===== config.mk =====
export PLATFORM = asap7
export DESIGN_NAME = ddr_wr_traffic_gen
export DESIGN_NICKNAME = d
export VERILOG_FILES = /design/src/rtl/ddr_traffic_pkg.sv /design/src/rtl/ddr_pattern_lfsr.sv /design/src/rtl/ddr_wr_traffic_gen.sv
export SDC_FILE = /design/constraint.sdc
export NUM_CORES = 1
export LEC_CHECK = 0
export ABC_AREA = 0
export BUFFER_PORTS_ARGS = -buffer_cell BUFx2_ASAP7_75t_R
export CAP_MARGIN = 10
export CELL_PAD_IN_SITES_DETAIL_PLACEMENT = 0
export CELL_PAD_IN_SITES_GLOBAL_PLACEMENT = 2
export CORE_MARGIN = 0.75
export CORE_UTILIZATION = 42
export CORNER = TC
export CTS_BUF_LIST = BUFx8_ASAP7_75t_R
export CTS_CLUSTER_SIZE = 14
export DETAILED_ROUTE_END_ITERATION = 6
export PLACE_DENSITY_LB_ADDON = 0.1
export SLEW_MARGIN = 40
export SYNTH_ARGS = -nofsm -noshare
export SYNTH_HDL_FRONTEND = slang
export SYNTH_SLANG_ARGS = --single-unit

===== constraint.sdc =====
# times in ps, capacitances in fF
create_clock -name ui_clk -period 1400 [get_ports ui_clk]
set_input_delay 140 -clock ui_clk [delete_from_list [all_inputs] [get_ports ui_clk]]
set_output_delay 140 -clock ui_clk [all_outputs]
set_load 5 [all_outputs]

===== src/rtl/ddr_traffic_pkg.sv =====
// ddr_traffic_pkg: shared pattern/state types and LFSR helpers for DDR traffic generators
package ddr_traffic_pkg;
  typedef enum logic [1:0] {PAT_ADDR, PAT_COUNT, PAT_LFSR, PAT_TOGGLE} pattern_e;
  typedef enum logic [1:0] {IDLE, RUN, DONE} state_e;
  localparam logic [31:0] LFSR_POLY = 32'h8020_0003;
  function automatic int lane_count(int data_w);
    return data_w / 32;
  endfunction
  function automatic logic [31:0] lfsr_step(logic [31:0] s);
    return {1'b0, s[31:1]} ^ (s[0] ? LFSR_POLY : 32'h0);
  endfunction
endpackage


===== src/rtl/ddr_pattern_lfsr.sv =====
// ddr_pattern_lfsr: 32-bit Galois LFSR with seed load and single-step advance
module ddr_pattern_lfsr
  import ddr_traffic_pkg::*;
#(
  parameter logic [31:0] SEED = 32'hACE1_2024
) (
  input  logic        ui_clk,
  input  logic        rst,
  input  logic        load,
  input  logic        adv,
  output logic [31:0] q
);
  always_ff @(posedge ui_clk or negedge rst)
    if (!rst) q <= SEED;
    else if (load) q <= SEED;
    else if (adv) q <= lfsr_step(q);
endmodule


===== src/rtl/ddr_wr_traffic_gen.sv =====
// ddr_wr_traffic_gen: writes a programmable run of patterned words to consecutive DDR addresses
module ddr_wr_traffic_gen
  import ddr_traffic_pkg::*;
#(
  parameter int          ADDR_W    = 25,
  parameter int          DATA_W    = 256,
  parameter logic [31:0] LFSR_SEED = 32'hACE1_2024
) (
  input  logic              ui_clk,
  input  logic              rst,
  input  logic              start,
  input  logic [ADDR_W-1:0] base_addr,
  input  logic [ADDR_W-1:0] num_words,
  input  logic [1:0]        pattern_sel,
  output logic [ADDR_W-1:0] wr_addr,
  output logic [DATA_W-1:0] wr_data,
  output logic              wr_en,
  input  logic              wr_busy,
  output logic              busy,
  output logic              done,
  output logic [ADDR_W-1:0] words_written,
  output logic [31:0]       stall_cycles
);
  localparam int LANES = lane_count(DATA_W);
  state_e            state;
  pattern_e          pat_q;
  logic [ADDR_W-1:0] len_q;
  logic [31:0]       lfsr_q;
  logic              acc, last, load;
  assign acc  = wr_en & ~wr_busy;
  assign last = words_written + 1'b1 == len_q;
  assign load = state == IDLE && start && num_words != '0;
  assign busy = state == RUN;
  assign done = state == DONE;
  function automatic logic [DATA_W-1:0] pattern(pattern_e p, logic [ADDR_W-1:0] a,
                                                logic [ADDR_W-1:0] n, logic [31:0] l);
    logic [DATA_W-1:0] d;
    logic [31:0]       w;
    int                s;
    d = '0;
    for (int k = 0; k < LANES; k++) begin
      s = (4 * k) % 32;
      w = p == PAT_ADDR  ? {4'(k), 3'b000, 25'(a)} :
          p == PAT_COUNT ? 32'(n) :
          p == PAT_LFSR  ? (s == 0 ? l : (l << s) | (l >> (32 - s))) :
          (n[0] ? 32'h0 : 32'hFFFF_FFFF);
      d[32*k +: 32] = w;
    end
    return d;
  endfunction
  ddr_pattern_lfsr #(.SEED(LFSR_SEED)) u_lfsr (
    .ui_clk(ui_clk),
    .rst   (rst),
    .load  (load),
    .adv   (busy && acc),
    .q     (lfsr_q)
  );
  always_ff @(posedge ui_clk or negedge rst)
    if (!rst) begin
      state         <= IDLE;
      pat_q         <= PAT_ADDR;
      len_q         <= '0;
      wr_en         <= 1'b0;
      wr_addr       <= '0;
      wr_data       <= '0;
      words_written <= '0;
      stall_cycles  <= '0;
    end else begin
      case (state)
        IDLE:
          if (start) begin
            pat_q <= pattern_e'(pattern_sel);
            len_q <= num_words;
            state <= load ? RUN : DONE;
            if (load) begin
              wr_en         <= 1'b1;
              wr_addr       <= base_addr;
              wr_data       <= pattern(pattern_e'(pattern_sel), base_addr, '0, LFSR_SEED);
              words_written <= '0;
              stall_cycles  <= '0;
            end
          end
        RUN: begin
          if (wr_en && wr_busy && stall_cycles != '1) stall_cycles <= stall_cycles + 1'b1;
          if (acc) begin
            words_written <= words_written + 1'b1;
            wr_en         <= !last;
            state         <= last ? DONE : RUN;
            if (!last) begin
              wr_addr <= wr_addr + 1'b1;
              wr_data <= pattern(pat_q, wr_addr + 1'b1, words_written + 1'b1, lfsr_step(lfsr_q));
            end
          end
        end
        default: state <= IDLE;
      endcase
    end
endmodule

* Word-level counts from Yosys, hierarchy flattened
Cells that the tools add are included.
Storage, ports and cells: register bits after elaboration 400, output and inout bits 341, word-level logic and storage cells 131
Operators by class: multiplexer cells 79, reduce and logical (&&, ||, !) cells 17, add/subtract/negate cells 3, equal/unequal tests 13, bitwise operators 10
Operators with widths (count):
- $mux W32 | 52
- $mux W256 | 4
- $pmux W256 S2 | 1
- $mux W25 | 7
- $pmux W25 S2 | 2
- $pmux W32 S2 | 1
- $add A25 B1 Y25 const B | 2
- $add A32 B1 Y32 const B | 1
- $ne A32 B32 Y1 const B | 1
- $or A32 B12 Y32 | 1
- $or A32 B16 Y32 | 1
- $or A32 B20 Y32 | 1
- $or A32 B24 Y32 | 1
- $or A32 B28 Y32 | 1
- $or A32 B4 Y32 | 1
- $or A32 B8 Y32 | 1
- $xor A31 B32 Y32 | 1
- $mux W31 | 1
- $mux W30 | 1
- $mux W29 | 1
- $eq A25 B25 Y1 | 1
- $reduce_bool A25 Y1 | 1
- $mux W2 | 4
- $reduce_and A4 Y1 | 2
- other kinds (15) | 32

* Logic depth before layout (Yosys ltp)
Gate-level depths: netlist of run 1.
depth in word-level cells 9, gate-level depth with buffers 14

* Cells and area by module
A second synthesis of run 1 with hierarchy kept.
Unflattened totals: cell total of the unflattened synthesis 2290, area total of the unflattened synthesis 312.945 um^2
By module, submodules not included:
- ddr_wr_traffic_gen | cells an instance 2135, instances 1, area an instance 290.652 um^2
- ddr_pattern_lfsr | cells an instance 155, instances 1, area an instance 22.293 um^2

* Least setup slack after synthesis of run 1
OpenSTA, ideal clock, no wires.
path kind register to register, start point reg words_written[1], end point reg wr_data[19], arrival 483.2 ps, path buffers 4, data required time 1371.5 ps, path slack 888.3 ps, stages on the path, launching flop included 14, library setup time 28.5 ps, cells stage by stage DFFASRHQNx1 BUFx4f OR4x1 BUFx3 NOR3x1 XNOR2x2 XNOR2x2 OR5x1 OR5x1 OA21x2 BUFx6f AND3x1 BUFx3 AOI22x1
Between the ends: word-level cells in the longest chain between the ends 6
RTL lines:
- start: declaration | RTL line ddr_wr_traffic_gen.sv:21 | output logic [ADDR_W-1:0] words_written,
- start signal: assignment | RTL line ddr_wr_traffic_gen.sv:86 | words_written <= words_written + 1'b1;
- $add A25 B1 Y25 * | RTL line ddr_wr_traffic_gen.sv:31, ddr_wr_traffic_gen.sv:91
- branches (longest 5 deep; another with $eq A25 B25 Y1)
- end signal: assignment | RTL line ddr_wr_traffic_gen.sv:78 | wr_data <= pattern(pattern_e'(pattern_sel), base_addr, '0, LFSR_SEED);
- end signal: assignment | RTL line ddr_wr_traffic_gen.sv:91 | wr_data <= pattern(pat_q, wr_addr + 1'b1, words_written + 1'b1, lfsr_step(lfsr_q));
- end: declaration | RTL line ddr_wr_traffic_gen.sv:16 | output logic [DATA_W-1:0] wr_data,
Every way passes the cells marked *. The select of a mux whose other input is x is not followed. A chain may end at the register's enable or synchronous reset.

* Final worst setup path of run 1
start point reg words_written[0], end point reg wr_data[15]
Between the ends: word-level cells in the longest chain between the ends 8
RTL lines:
- $add A25 B1 Y25 * | RTL line ddr_wr_traffic_gen.sv:31, ddr_wr_traffic_gen.sv:91
- $mux W32 | RTL line ddr_wr_traffic_gen.sv:46 | (n[0] ? 32'h0 : 32'hFFFF_FFFF);
- $mux W32 | RTL line ddr_wr_traffic_gen.sv:45 | p == PAT_LFSR ? (s == 0 ? l : (l << s) | (l >> (32 - s))) :
- $mux W32 | RTL line ddr_wr_traffic_gen.sv:44 | p == PAT_COUNT ? 32'(n) :
- $mux W32 | RTL line ddr_wr_traffic_gen.sv:43 | w = p == PAT_ADDR ? {4'(k), 3'b000, 25'(a)} :
- $mux W256 | RTL line ddr_wr_traffic_gen.sv:89 | if (!last) begin
- $mux W256 | RTL line ddr_wr_traffic_gen.sv:85 | if (acc) begin
- $pmux W256 S2 | RTL line ddr_wr_traffic_gen.sv:69 | case (state)
Mark *: on every way between the ends. The rest lies on a longest branch, timed or not. The select of a mux whose other input is x is not followed.

==> parameters.txt, run 1 <==
Parameter                              Value

Timing
  Final hold violations    0
  Unrepaired setup endpoints after global routing    false
  Crit share post-route    55.7%
  Final Max Tran Viols    0
  Setup TNS    0 ps
  Shortest clock period the worst path allows after layout    779 ps
  Max Freq    1280 MHz
  Post-route worst setup slack    ~620 ps
  Tightest slew margin relative to the limit    between 30% and 40%
  Worst Max-Slew Pin Slew    198 ps
  Worst Skew    about 6.4 ps
  Worst hold slack    approximately 52 ps
  Final setup fails    0

Global route
  Overall fraction of global-route tracks in use    about an eighth
  Wire length of the first global-routing pass    13,400 um
  Pin count of the biggest net entering global routing    roughly 110
  Total overflow reported by the global router    0
  Vias in the first global route    around 21,000

Clocking
  Clock Latency Late Sink    89 ps
  Number of clock sinks seen by CTS    between 300 and 400
  Maximum buffer depth of the clock tree    3
  Hold Buf Count CTS    0
  Setup bufs post-CTS    0
  TritonCTS clock tree    done
  Worst-path clk slew    roughly 15 ps
  Cell chosen for the clock root    BUFx8_ASAP7_75t_R
  Inserted Clock Buffers    49
  H-tree depth    2
  Resized Gates After CTS    0

Detailed routing
  First DRT Iteration DRCs    between 500 and 600
  Number of optimization iterations in the first detailed-route pass    4
  Post-DRT Antenna Nets    0
  Post-detailed-route DRC marker count    0
  Via count of the routed design    24,200
  Drt wl/cell    roughly 3 um
  Wirelength, routed    roughly 9300 um
  Routed vias/inst    a little under 8

Setup path
  Capturing element type of the critical path    flop
  Worst Setup Start Kind    flop
  Crit Path Max Fanout    between 40 and 50
  Type of the setup path with the least slack    reg -> reg
  Required arrival time at the worst endpoint    roughly 1500 ps
  Arrival time reported for the critical path endpoint    approximately 860 ps

Floorplanning
  Row count    100
  Area of the core    about 730 sq um
  Vertical extent of the die    between 20 and 30 um
  Area enclosed by the die boundary    a little over 800 sq um
  Die Span X    about 29 um
  Initial Util    between 40% and 50%
  Top Ports    397

Placement
  Total placed cells including tap cells    ~3,000
  Placed instance area    between 300 and 400 sq um
  Detailed Place HPWL    approximately 6900 um
  Count of buffers from port buffering    396
  Worst slack after detailed placement    ~640 ps
  Routability Congestion    around 0.6

Synthesis
  Async S/R FF share, synth    100%
  Count of state elements after synthesis    384
  Proportion of synthesized chip area in sequential cells    around 47%
  Post-Syn Area    309 sq um
  Netlist cell types    40
  Average instance area after synthesis    between 0.1 and 0.15 sq um
  Leading register cell type out of synthesis    DFFASRHQNx1_ASAP7_75t_R
  Synth Warn #    1
  Cells after Synth    around 2,200

Min path
  Worst min-delay path category    in -> async

Power
  Largest vdd supply drop    between 2000 and 3000 uV
  Power density over cell area    around 6000 nW/um^2
  Standby leakage power    about 250 nW

Flow run
  Total of max-cap violations    0

Layout
  Post-route insts no fill    3,138
  NumNets Final    2,908
  Area of all placed cells without fillers    about 370 sq um
  Area delta synth->final    19.5%
  Proportion of layout cells with a drive suffix above 1    between 20% and 30%
  Fill cell count    roughly 4,100
  Antenna cell count    0

Status
  Status    complete, no violations
-- power breakdown --
part | leakage, nW | total (W) | internal [W] | switching (W)
registers | 67.9 | 0.000680 | 0.000537 | 0.000143
clock network | 16.9 | 0.000287 | 0.000164 | 0.000123
logic | 169 | 0.00124 | 0.000478 | 0.000762
-- kinds of logic (layout without fill, tap and decap cells) --
family	Yosys count	after routing	share of synthesized area (%)
compound gates	623	623	23.8
simple gates	562	562	16.7
buf+inv	536	886	9.92
flops	384	384	47.1
xor+xnor	48	48	2.49
other cells	1	384	0.0141
-- cells in the mapped netlist (5+ instances only) --
cell type,n,area share (%)
DFFASRHQNx1_ASAP7_75t_R,384,47
INVx1_ASAP7_75t_R,369,5.2
AOI22x1_ASAP7_75t_R,201,9.5
AO21x1_ASAP7_75t_R,192,5.4
AND3x1_ASAP7_75t_R,140,4.0
BUFx2_ASAP7_75t_R,105,2.5
AND2x2_ASAP7_75t_R,100,2.8
NAND2x1_ASAP7_75t_R,86,2.4
AOI21x1_ASAP7_75t_R,72,2.7
NOR2x1_ASAP7_75t_R,55,1.6
OR3x1_ASAP7_75t_R,53,1.5
OA211x2_ASAP7_75t_R,44,1.7
OAI21x1_ASAP7_75t_R,43,1.6
XNOR2x2_ASAP7_75t_R,41,2.1
OA21x2_ASAP7_75t_R,36,1.2
OR2x2_ASAP7_75t_R,34,0.96
OR4x1_ASAP7_75t_R,31,1.0
BUFx4f_ASAP7_75t_R,30,1.1
BUFx3_ASAP7_75t_R,24,0.68
OR5x1_ASAP7_75t_R,21,0.79
AND4x1_ASAP7_75t_R,19,0.63
AO32x1_ASAP7_75t_R,15,0.57
NOR3x1_ASAP7_75t_R,11,0.57
BUFx6f_ASAP7_75t_R,7,0.33
AND5x1_ASAP7_75t_R,6,0.23
XOR2x2_ASAP7_75t_R,6,0.31
AO221x1_ASAP7_75t_R,5,0.24
AOI211x1_ASAP7_75t_R,5,0.28
-- metal layers --
metal / wire (um) / up-vias / share of wire [%] / track usage [%]
M7: 0 / - / 0 / 0
M5: 271 / 0 / 2.9 / 2.63
M4: 941 / 297 / 10 / 3.73
M2: 3610 / 13900 / 39 / 32.5
M3: 4440 / 1693 / 48 / 25.7
M6: 0 / 0 / 0 / 0
M1: - / 8285 / - / -
-- critical path: stages (launching register included) --
cell and delay [ps]:
DFFASRHQNx1_ASAP7_75t_R 108, OR4x1_ASAP7_75t_R 111, OR3x1_ASAP7_75t_R 82, OR3x1_ASAP7_75t_R 53
XNOR2x2_ASAP7_75t_R 38, XNOR2x2_ASAP7_75t_R 38, OR5x1_ASAP7_75t_R 59, OAI21x1_ASAP7_75t_R 80
BUFx10_ASAP7_75t_R 58, BUFx24_ASAP7_75t_R 35, BUFx24_ASAP7_75t_R 38, AOI22x1_ASAP7_75t_R 22
-- flip-flops by register name (all words and copies together), names as in the netlist --
| register | cells |
|---|---|
| len_q | 25 |
| stall_cycles | 32 |
| words_written | 25 |
| state | 2 |
| wr_en | 1 |
| wr_addr | 25 |
| wr_data | 240 |
| pat_q | 2 |
| u_lfsr.q | 32 |
-- layout make-up --
class / count / area [sq um] / area share [%]
multi-input cells: 1233 / 133 / 36.0
repair buffers: 431 / 37.7 / 10.2
clock buffers: 67 / 11.7 / 3.17
well taps: 251 / 7.32 / 1.98
clock inverters: 19 / 1.31 / 0.355
inverters: 369 / 16.2 / 4.37
tie cells: 384 / 16.8 / 4.55
flip-flops and latches: 384 / 146 / 39.4
-- stage by stage --
step / utilization [%] / power [W]
global placement: 47.8 / 0.00188
floorplan: - / 0.00164
detailed placement: 48.0 / 0.00189
global route: 50.5 / 0.00228
CTS: 49.8 / 0.00218
finish: 50.5 / 0.00221
-- path summary, 6_finish.rpt --
| path | slack (ps) | endpoint | from | cells past startpoint |
|---|---|---|---|---|
| hold reg to reg | 56 | wr_data[120] | wr_data[120] | 1 |
| min in group ui_clk | 56 | wr_data[120] | wr_data[120] | 1 |
| setup / recovery | 621 | wr_data[15] | words_written[0] | 11 |
| setup reg to reg | 621 | wr_data[15] | words_written[0] | 11 |
| max in group asynchronous | 1116 | u_lfsr.q[16] | rst | 3 |
| hold / removal | 52 | wr_data[33] | rst | 1 |
-- layout by cell type (no fill, tap or decap), types with 41 or more instances in the layout --
master / netlist / layout
AND3x1_ASAP7_75t_R: 140 / 140
NOR2x1_ASAP7_75t_R: 55 / 55
AO21x1_ASAP7_75t_R: 192 / 192
OAI21x1_ASAP7_75t_R: 43 / 43
AND2x2_ASAP7_75t_R: 100 / 100
OR3x1_ASAP7_75t_R: 53 / 53
AOI21x1_ASAP7_75t_R: 72 / 72
BUFx2_ASAP7_75t_R: 105 / 395
OA211x2_ASAP7_75t_R: 44 / 44
BUFx8_ASAP7_75t_R: 0 / 68
TIEHIx1_ASAP7_75t_R: 1 / 384
INVx1_ASAP7_75t_R: 369 / 377
NAND2x1_ASAP7_75t_R: 86 / 86
AOI22x1_ASAP7_75t_R: 201 / 201
DFFASRHQNx1_ASAP7_75t_R: 384 / 384
XNOR2x2_ASAP7_75t_R: 41 / 41
(Power assumes the default switching activity.)
==> inputs of run 2 (changes only) <==
CORE_UTILIZATION = 35   (was 42)
clock period = 645 ps   (was 1400 ps; I/O delays follow)
==> run 2 against run 1 <==
Fmax increased by 24%. Count of clock-buffer cells in the layout fell by 1. Clock skew up 1.7 ps. Design area grew 0.24%. Sequential power grew 120%. Utilization shrank 8.1 points. Combinational power up 120%. Global-route usage decreased by 1.2 points. Critical endpoint is now wr_data[203]. Largest cell class unchanged.
==> parameters.txt, run 2 (synthesis results as in run 1) <==
Parameter                              Value

Status
  Status    complete, no violations

Power
  Switching power as a share of total power    47.2%
  Power density over cell area    12,900 nW/um^2
  Comb pwr share    about 56%
  Standby leakage power    around 250 nW
  Share of power burned in the clock network    between 10% and 20%
  Net switching power    ~0.0023 W
  Flop pwr share    between 30% and 40%
  Largest vdd supply drop    approximately 3500 uV
  Internal power    between 0.002 and 0.003 W

Clocking
  TritonCTS clock tree    done
  Maximum buffer depth of the clock tree    3
  Hold Buf Count CTS    32
  Worst-path clk slew    about 15 ps
  H-tree depth    2
  Inserted Clock Buffers    between 40 and 50
  Number of clock sinks seen by CTS    384
  Cell chosen for the clock root    BUFx8_ASAP7_75t_R
  Clock Latency Late Sink    between 90 and 100 ps
  Resized Gates After CTS    0
  Setup bufs post-CTS    0

Timing
  Unrepaired setup endpoints after global routing    false
  Shortest clock period the worst path allows after layout    approximately 630 ps
  Max Freq    between 1500 and 2000 MHz
  Worst hold slack    between 8 and 9 ps
  Worst Skew    approximately 8.0 ps
  Final hold violations    0
  Final Max Tran Viols    0
  Setup TNS    0 ps
  Tightest slew margin relative to the limit    a little over a third
  Worst Max-Slew Pin Slew    roughly 210 ps
  Crit share post-route    a little over nine tenths
  Final setup fails    0

Floorplanning
  Area of the core    874 sq um
  Vertical extent of the die    about 31 um
  Row count    about 110
  Initial Util    a little over a third
  Area enclosed by the die boundary    975 sq um
  Top Ports    between 300 and 400
  Die Span X    roughly 31 um

Setup path
  Worst Setup Start Kind    flop
  Cell breakdown of the critical path    OR4x1 > OR3x1 > OR3x1 > XNOR2x2 > XNOR2x2 > OR5x1 > OAI21x1 > BUFx6f > BUFx24 > AOI22x1
  Flop2flop setup slack    around 15 ps
  Capturing element type of the critical path    flop
  Number of buffer and inverter stages on the critical path    2
  Arrival time reported for the critical path endpoint    708 ps
  Crit Path Max Fanout    75
  Worst stage delay on the critical path    approximately 86 ps
  Type of the setup path with the least slack    reg -> reg
  CP delay by family, top    simple AND/OR/NAND/NOR gates
  Standard cell with the maximum stage delay on the critical path    DFFASRHQNx1_ASAP7_75t_R
  Required arrival time at the worst endpoint    roughly 720 ps

Global route
  Wire length of the first global-routing pass    about 14,000 um
  M3 usage in global routing    about a quarter
  Total overflow reported by the global router    0
  Pin count of the biggest net entering global routing    ~120
  Overall fraction of global-route tracks in use    between 10% and 20%
  Vias in the first global route    21,500
  M4 GRT Util    3.17%
  Layer carrying the most global-route usage    M2
  Global routing M2 resource utilization    around 30%

Layout
  Commonest cells after routing, fill and taps aside    BUFx2_ASAP7_75t_R (427), DFFASRHQNx1_ASAP7_75t_R (384), TIEHIx1_ASAP7_75t_R (384)
  Largest register by flop count    wr_data
  Number of flip-flops in the largest register    240
  NumNets Final    around 2,900
  Leading cell type in the layout, fill and taps excluded    BUFx2_ASAP7_75t_R
  Proportion of layout cells with a drive suffix above 1    between 20% and 30%
  Area delta synth->final    19.8%
  Largest registers    wr_data (240), stall_cycles (32), u_lfsr.q (32)
  Antenna cell count    0

Detailed routing
  Wirelength, routed    around 9900 um
  Routed vias/inst    7.64
  Via count of the routed design    ~24,000
  First DRT Iteration DRCs    between 400 and 500
  Drt wl/cell    around 3.1 um
  Number of optimization iterations in the first detailed-route pass    6
  Post-DRT Antenna Nets    0
  Post-detailed-route DRC marker count    0

Placement
  Count of buffers from port buffering    about 400
  Routability Congestion    about 0.61
  Detailed Place HPWL    7410 um

Min path
  Worst min-delay path category    in -> async

Flow run
  Total of max-cap violations    0
-- run 2: layout make-up --
cell class / count / area, sq um
Clock buffer: 66 / 11.5
Clock inverter: 25 / 1.66
Fill cell: 4718 / 504
Inverter: 369 / 16.2
Multi-Input combinational cell: 1233 / 133
Sequential cell: 384 / 146
Tap cell: 273 / 7.96
Tie cell: 384 / 16.8
Timing Repair Buffer: 469 / 37.8
-- run 2: power groups by stage --
stage          combinational (W)  sequential (W)  clock [W]
6_report                 0.00268         0.00147   0.000629
5_1_grt                  0.00279         0.00149   0.000666
4_1_cts                  0.00267         0.00147   0.000638
3_5_place_dp             0.00267         0.00149          0
3_3_place_gp             0.00265         0.00148          0
2_1_floorplan            0.00215         0.00141          0
-- run 2: routing by layer --
metal,routed length [um],share of wire [%]
M7,0,0
M6,0,0
M5,244,2.5
M4,946,9.5
M3,4720,47
M2,4020,41
-- run 2: stage by stage --
step                      worst slack [ps]  power, W  area (sq um)  utilization, %  instances
after floorplan                        133   0.00356           326               -       2537
after global placement                50.2   0.00413           353            40.4       3075
after detailed placement              45.0   0.00415           353            40.4       3075
after CTS                             39.1   0.00478           368            42.1       3198
after global routing                  4.22   0.00495           370            42.4       3203
final                                 14.8   0.00477           370            42.4       3203
-- run 2: path summary, 6_finish.rpt --
| path | from | endpoint | cells past startpoint |
|---|---|---|---|
| min in group ui_clk | pattern_sel[0] | pat_q[0] | 2 |
| max in group asynchronous | rst | u_lfsr.q[21] | 5 |
| worst min register to register | wr_data[23] | wr_data[23] | 1 |
| worst max register to register | words_written[4] | wr_data[203] | 10 |
| worst min-delay path | rst | wr_data[147] | 3 |
| worst max-delay path | words_written[4] | wr_data[203] | 10 |
-- run 2: worst min-delay path, cell delays in order --
cell and delay, ps:
BUFx2_ASAP7_75t_R 13, BUFx2_ASAP7_75t_R 16, BUFx8_ASAP7_75t_R 30
==> inputs of run 3 (changes only) <==
ABC_AREA = 1   (was 0)
CORE_UTILIZATION = 38   (was 35)
==> run 3 against run 2 <==
Register-to-register slack gained 51 ps. Clock skew shrank 1.3 ps. Design area grew 36%. Sequential share of layout area shrank 10 points. Critical path type unchanged. Flip-flop and latch count is the same.
==> parameters.txt, run 3 <==
Parameter                              Value

Status
  Status    complete, no violations

Layout
  Fill cell count    6,065
  Proportion of layout cells with a drive suffix above 1    ~31%
  Leading cell type in the layout, fill and taps excluded    INVx1_ASAP7_75t_R
  Largest register by flop count    wr_data
  Area of all placed cells without fillers    504 sq um
  NumNets Final    3,832
  Number of flip-flops in the largest register    240
  Commonest cells after routing, fill and taps aside    INVx1_ASAP7_75t_R (489), BUFx2_ASAP7_75t_R (446), DFFASRHQNx1_ASAP7_75t_R (384), TIEHIx1_ASAP7_75t_R (384), OAI21x1_ASAP7_75t_R (324)
  Post-route insts no fill    roughly 4,100
  Area delta synth->final    14.6%
  Antenna cell count    0
  Largest registers    wr_data (240), stall_cycles (32), u_lfsr.q (32)

Timing
  Final Max Tran Viols    0
  Final setup fails    0
  Unrepaired setup endpoints after global routing    false
  Crit share post-route    between 80% and 90%
  Final hold violations    0
  Worst Skew    between 6 and 7 ps
  Shortest clock period the worst path allows after layout    around 580 ps
  Tightest slew margin relative to the limit    approximately a third
  Setup TNS    0 ps
  Max Freq    1730 MHz
  Worst Max-Slew Pin Slew    between 200 and 250 ps

Setup path
  Capture point of the critical path    wr_data[241]
  RR Startpoint    words_written[1]
  First element of the critical path    words_written[1]
  Required arrival time at the worst endpoint    approximately 700 ps
  Type of the setup path with the least slack    reg -> reg
  Capturing element type of the critical path    flop
  Flop2flop setup slack    65 ps
  Arrival time reported for the critical path endpoint    roughly 650 ps
  Reg2reg path depth    15
  Worst reg2reg path endpoint    wr_data[241]
  Crit Path Max Fanout    34
  Worst Setup Start Kind    flop

Power
  Internal power    roughly 0.0025 W
  Power density over cell area    10,500 nW/um^2
  Switching power as a share of total power    between 50% and 60%
  Standby leakage power    between 300 and 400 nW
  Comb pwr share    approximately 68%
  Net switching power    approximately 0.0028 W
  Share of power burned in the clock network    a little under an eighth
  Flop pwr share    a little over a fifth
  Largest vdd supply drop    3570 uV

Detailed routing
  Drt wl/cell    3.29 um
  First DRT Iteration DRCs    607
  Post-detailed-route DRC marker count    0
  Sum of routed wire segments on M2    5260 um
  Post-DRT Antenna Nets    0
  Wirelength, routed    13,600 um
  Routed length on M3    6880 um
  Routed vias/inst    between 7 and 8
  Via count of the routed design    approximately 30,000
  Number of optimization iterations in the first detailed-route pass    6
  Wire length on M4    slightly above 1000 um

Synthesis
  Area share of and/or/nand/nor cells after synthesis    around two fifths
  Synth top cells by count    INVx1_ASAP7_75t_R (472), DFFASRHQNx1_ASAP7_75t_R (384), OAI21x1_ASAP7_75t_R (324)
  Async S/R FF share, synth    100%
  Count of state elements after synthesis    roughly 380
  Most repeated cell in the gate-level netlist after synthesis    INVx1_ASAP7_75t_R
  Combinational family with the most area after synthesis    simple AND/OR/NAND/NOR gates
  Synth Warn #    1
  Compound-cell area share of the yosys netlist    about 16%
  Synthesized-area fraction occupied by xor and xnor cells    1.46%
  Largest cells by area after synthesis    DFFASRHQNx1_ASAP7_75t_R (33%), NAND3x2_ASAP7_75t_R (13%), OAI21x1_ASAP7_75t_R (8.6%)
  Netlist cell types    41
  Proportion of synthesized chip area in sequential cells    between 30% and 40%
  Cells after Synth    about 3,000
  Average instance area after synthesis    0.147 sq um
  Post-Syn Area    roughly 440 sq um
  Leading register cell type out of synthesis    DFFASRHQNx1_ASAP7_75t_R
  Adder-Cell Fraction of Synth Area    0%
  Area share of the largest cell type after synthesis    about a third
  Cell taking the most area after synthesis    DFFASRHQNx1_ASAP7_75t_R

Global route
  Total overflow reported by the global router    0
  Vias in the first global route    between 20,000 and 30,000
  Wire length of the first global-routing pass    between 15,000 and 20,000 um
  Overall fraction of global-route tracks in use    between 10% and 20%
  Pin count of the biggest net entering global routing    105

Clocking
  H-tree depth    2
  Cell chosen for the clock root    BUFx8_ASAP7_75t_R
  Worst-path clk slew    16 ps
  Setup bufs post-CTS    0
  Clock Latency Late Sink    approximately 96 ps
  Maximum buffer depth of the clock tree    3
  Number of clock sinks seen by CTS    around 380
  Hold Buf Count CTS    51
  TritonCTS clock tree    done
  Resized Gates After CTS    0
  Inserted Clock Buffers    50

Placement
  Detailed Place HPWL    between 10,000 and 15,000 um
  Placed instance area    about 490 sq um
  Routability Congestion    around 0.6
  Count of buffers from port buffering    396
  Total placed cells including tap cells    3,978

Floorplanning
  Area enclosed by the die boundary    around 1300 sq um
  Area of the core    around 1100 sq um
  Initial Util    38.3%
  Top Ports    397
  Row count    around 130
  Die Span X    about 36 um
  Vertical extent of the die    35.5 um

Min path
  Worst min-delay path category    in -> async

Flow run
  Total of max-cap violations    0
==> run 3: cell types whose count changed after synthesis, sizes merged, moves of 98 or more <==
cell	previous run	this run
NOR2	55	219
NAND2	86	496
OAI21	43	324
AOI22	201	6
AND3	143	45
INV	369	474
NAND3	2	339
==> run 3: layer usage <==
metal | vias to the layer above | share of wire (%) | global-route usage (%)
M7 | - | 0.044 | 0
M6 | 2 | 0 | 0
M5 | 2 | 3.0 | 2.56
M4 | 351 | 7.6 | 3.02
M3 | 1652 | 51 | 26.8
M2 | 17900 | 39 | 29.8
M1 | 10600 | - | -
==> run 3: worst min path at each step <==
stage / cells past startpoint / start / to / slack [ps]
finish: 3 / rst / wr_data[22] / 9
global route: 3 / num_words[21] / len_q[21] / 2
CTS: 3 / num_words[22] / len_q[22] / 2
detailed placement: 1 / stall_cycles[5] / stall_cycles[5] / 57
global placement: 1 / stall_cycles[5] / stall_cycles[5] / 56
floorplan: 0 / rst / u_lfsr.q[13] / 38
==> run 3: layout make-up <==
type,instances,area [sq um],area share [%]
clock buffer,62,10.8,2.15
clock inverter,26,1.33,0.263
inverter,474,20.8,4.13
multi-input combinational,1932,252,49.9
sequential,384,146,28.9
tap,313,9.13,1.81
tie,384,16.8,3.33
timing repair buffer,550,47.8,9.49
==> run 3: logic make-up after synthesis <==
group | after synthesis
buffers and inverters | 683
AND/OR/NAND/NOR | 1242
XOR/XNOR | 40
other | 1
flip-flops | 384
AO/OA/AOI/OAI | 650
==> run 3: power groups by stage <==
stage,sequential [W],clock [W],combinational (W)
after floorplan,0.00109,0,0.00290
after global placement,0.00112,0,0.00355
after detailed placement,0.00112,0,0.00358
after CTS,0.00110,0.000617,0.00359
after global routing,0.00112,0.000644,0.00373
final,0.00110,0.000609,0.00359
==> run 3: worst max-delay path, stage by stage, from the launching register on <==
cell,delay [ps]
DFFASRHQNx1_ASAP7_75t_R,89
NOR2x2_ASAP7_75t_R,31
NAND2x2_ASAP7_75t_R,37
NOR2x2_ASAP7_75t_R,45
NAND2x2_ASAP7_75t_R,40
NOR2x2_ASAP7_75t_R,24
NAND2x1_ASAP7_75t_R,21
AND3x1_ASAP7_75t_R,31
AOI21x1_ASAP7_75t_R,11
NAND2x1_ASAP7_75t_R,14
NOR2x1_ASAP7_75t_R,19
NAND3x2_ASAP7_75t_R,26
BUFx6f_ASAP7_75t_R,30
BUFx10_ASAP7_75t_R,48
NAND3x2_ASAP7_75t_R,25
NAND2x2_ASAP7_75t_R,15
==> run 3: metrics by stage <==
stage / total power [W] / hold WS [ps] / utilization (%) / setup slack [ps]
final: 0.00531 / 8.72 / 43.9 / 65.4
after global routing: 0.00549 / 1.52 / 43.9 / 45.7
after CTS: 0.00531 / 1.58 / 43.6 / 69.8
after detailed placement: 0.00470 / 57.2 / 42.2 / 71.9
after global placement: 0.00467 / 56.3 / 42.1 / 80.9
after floorplan: 0.00399 / 37.8 / - / 178
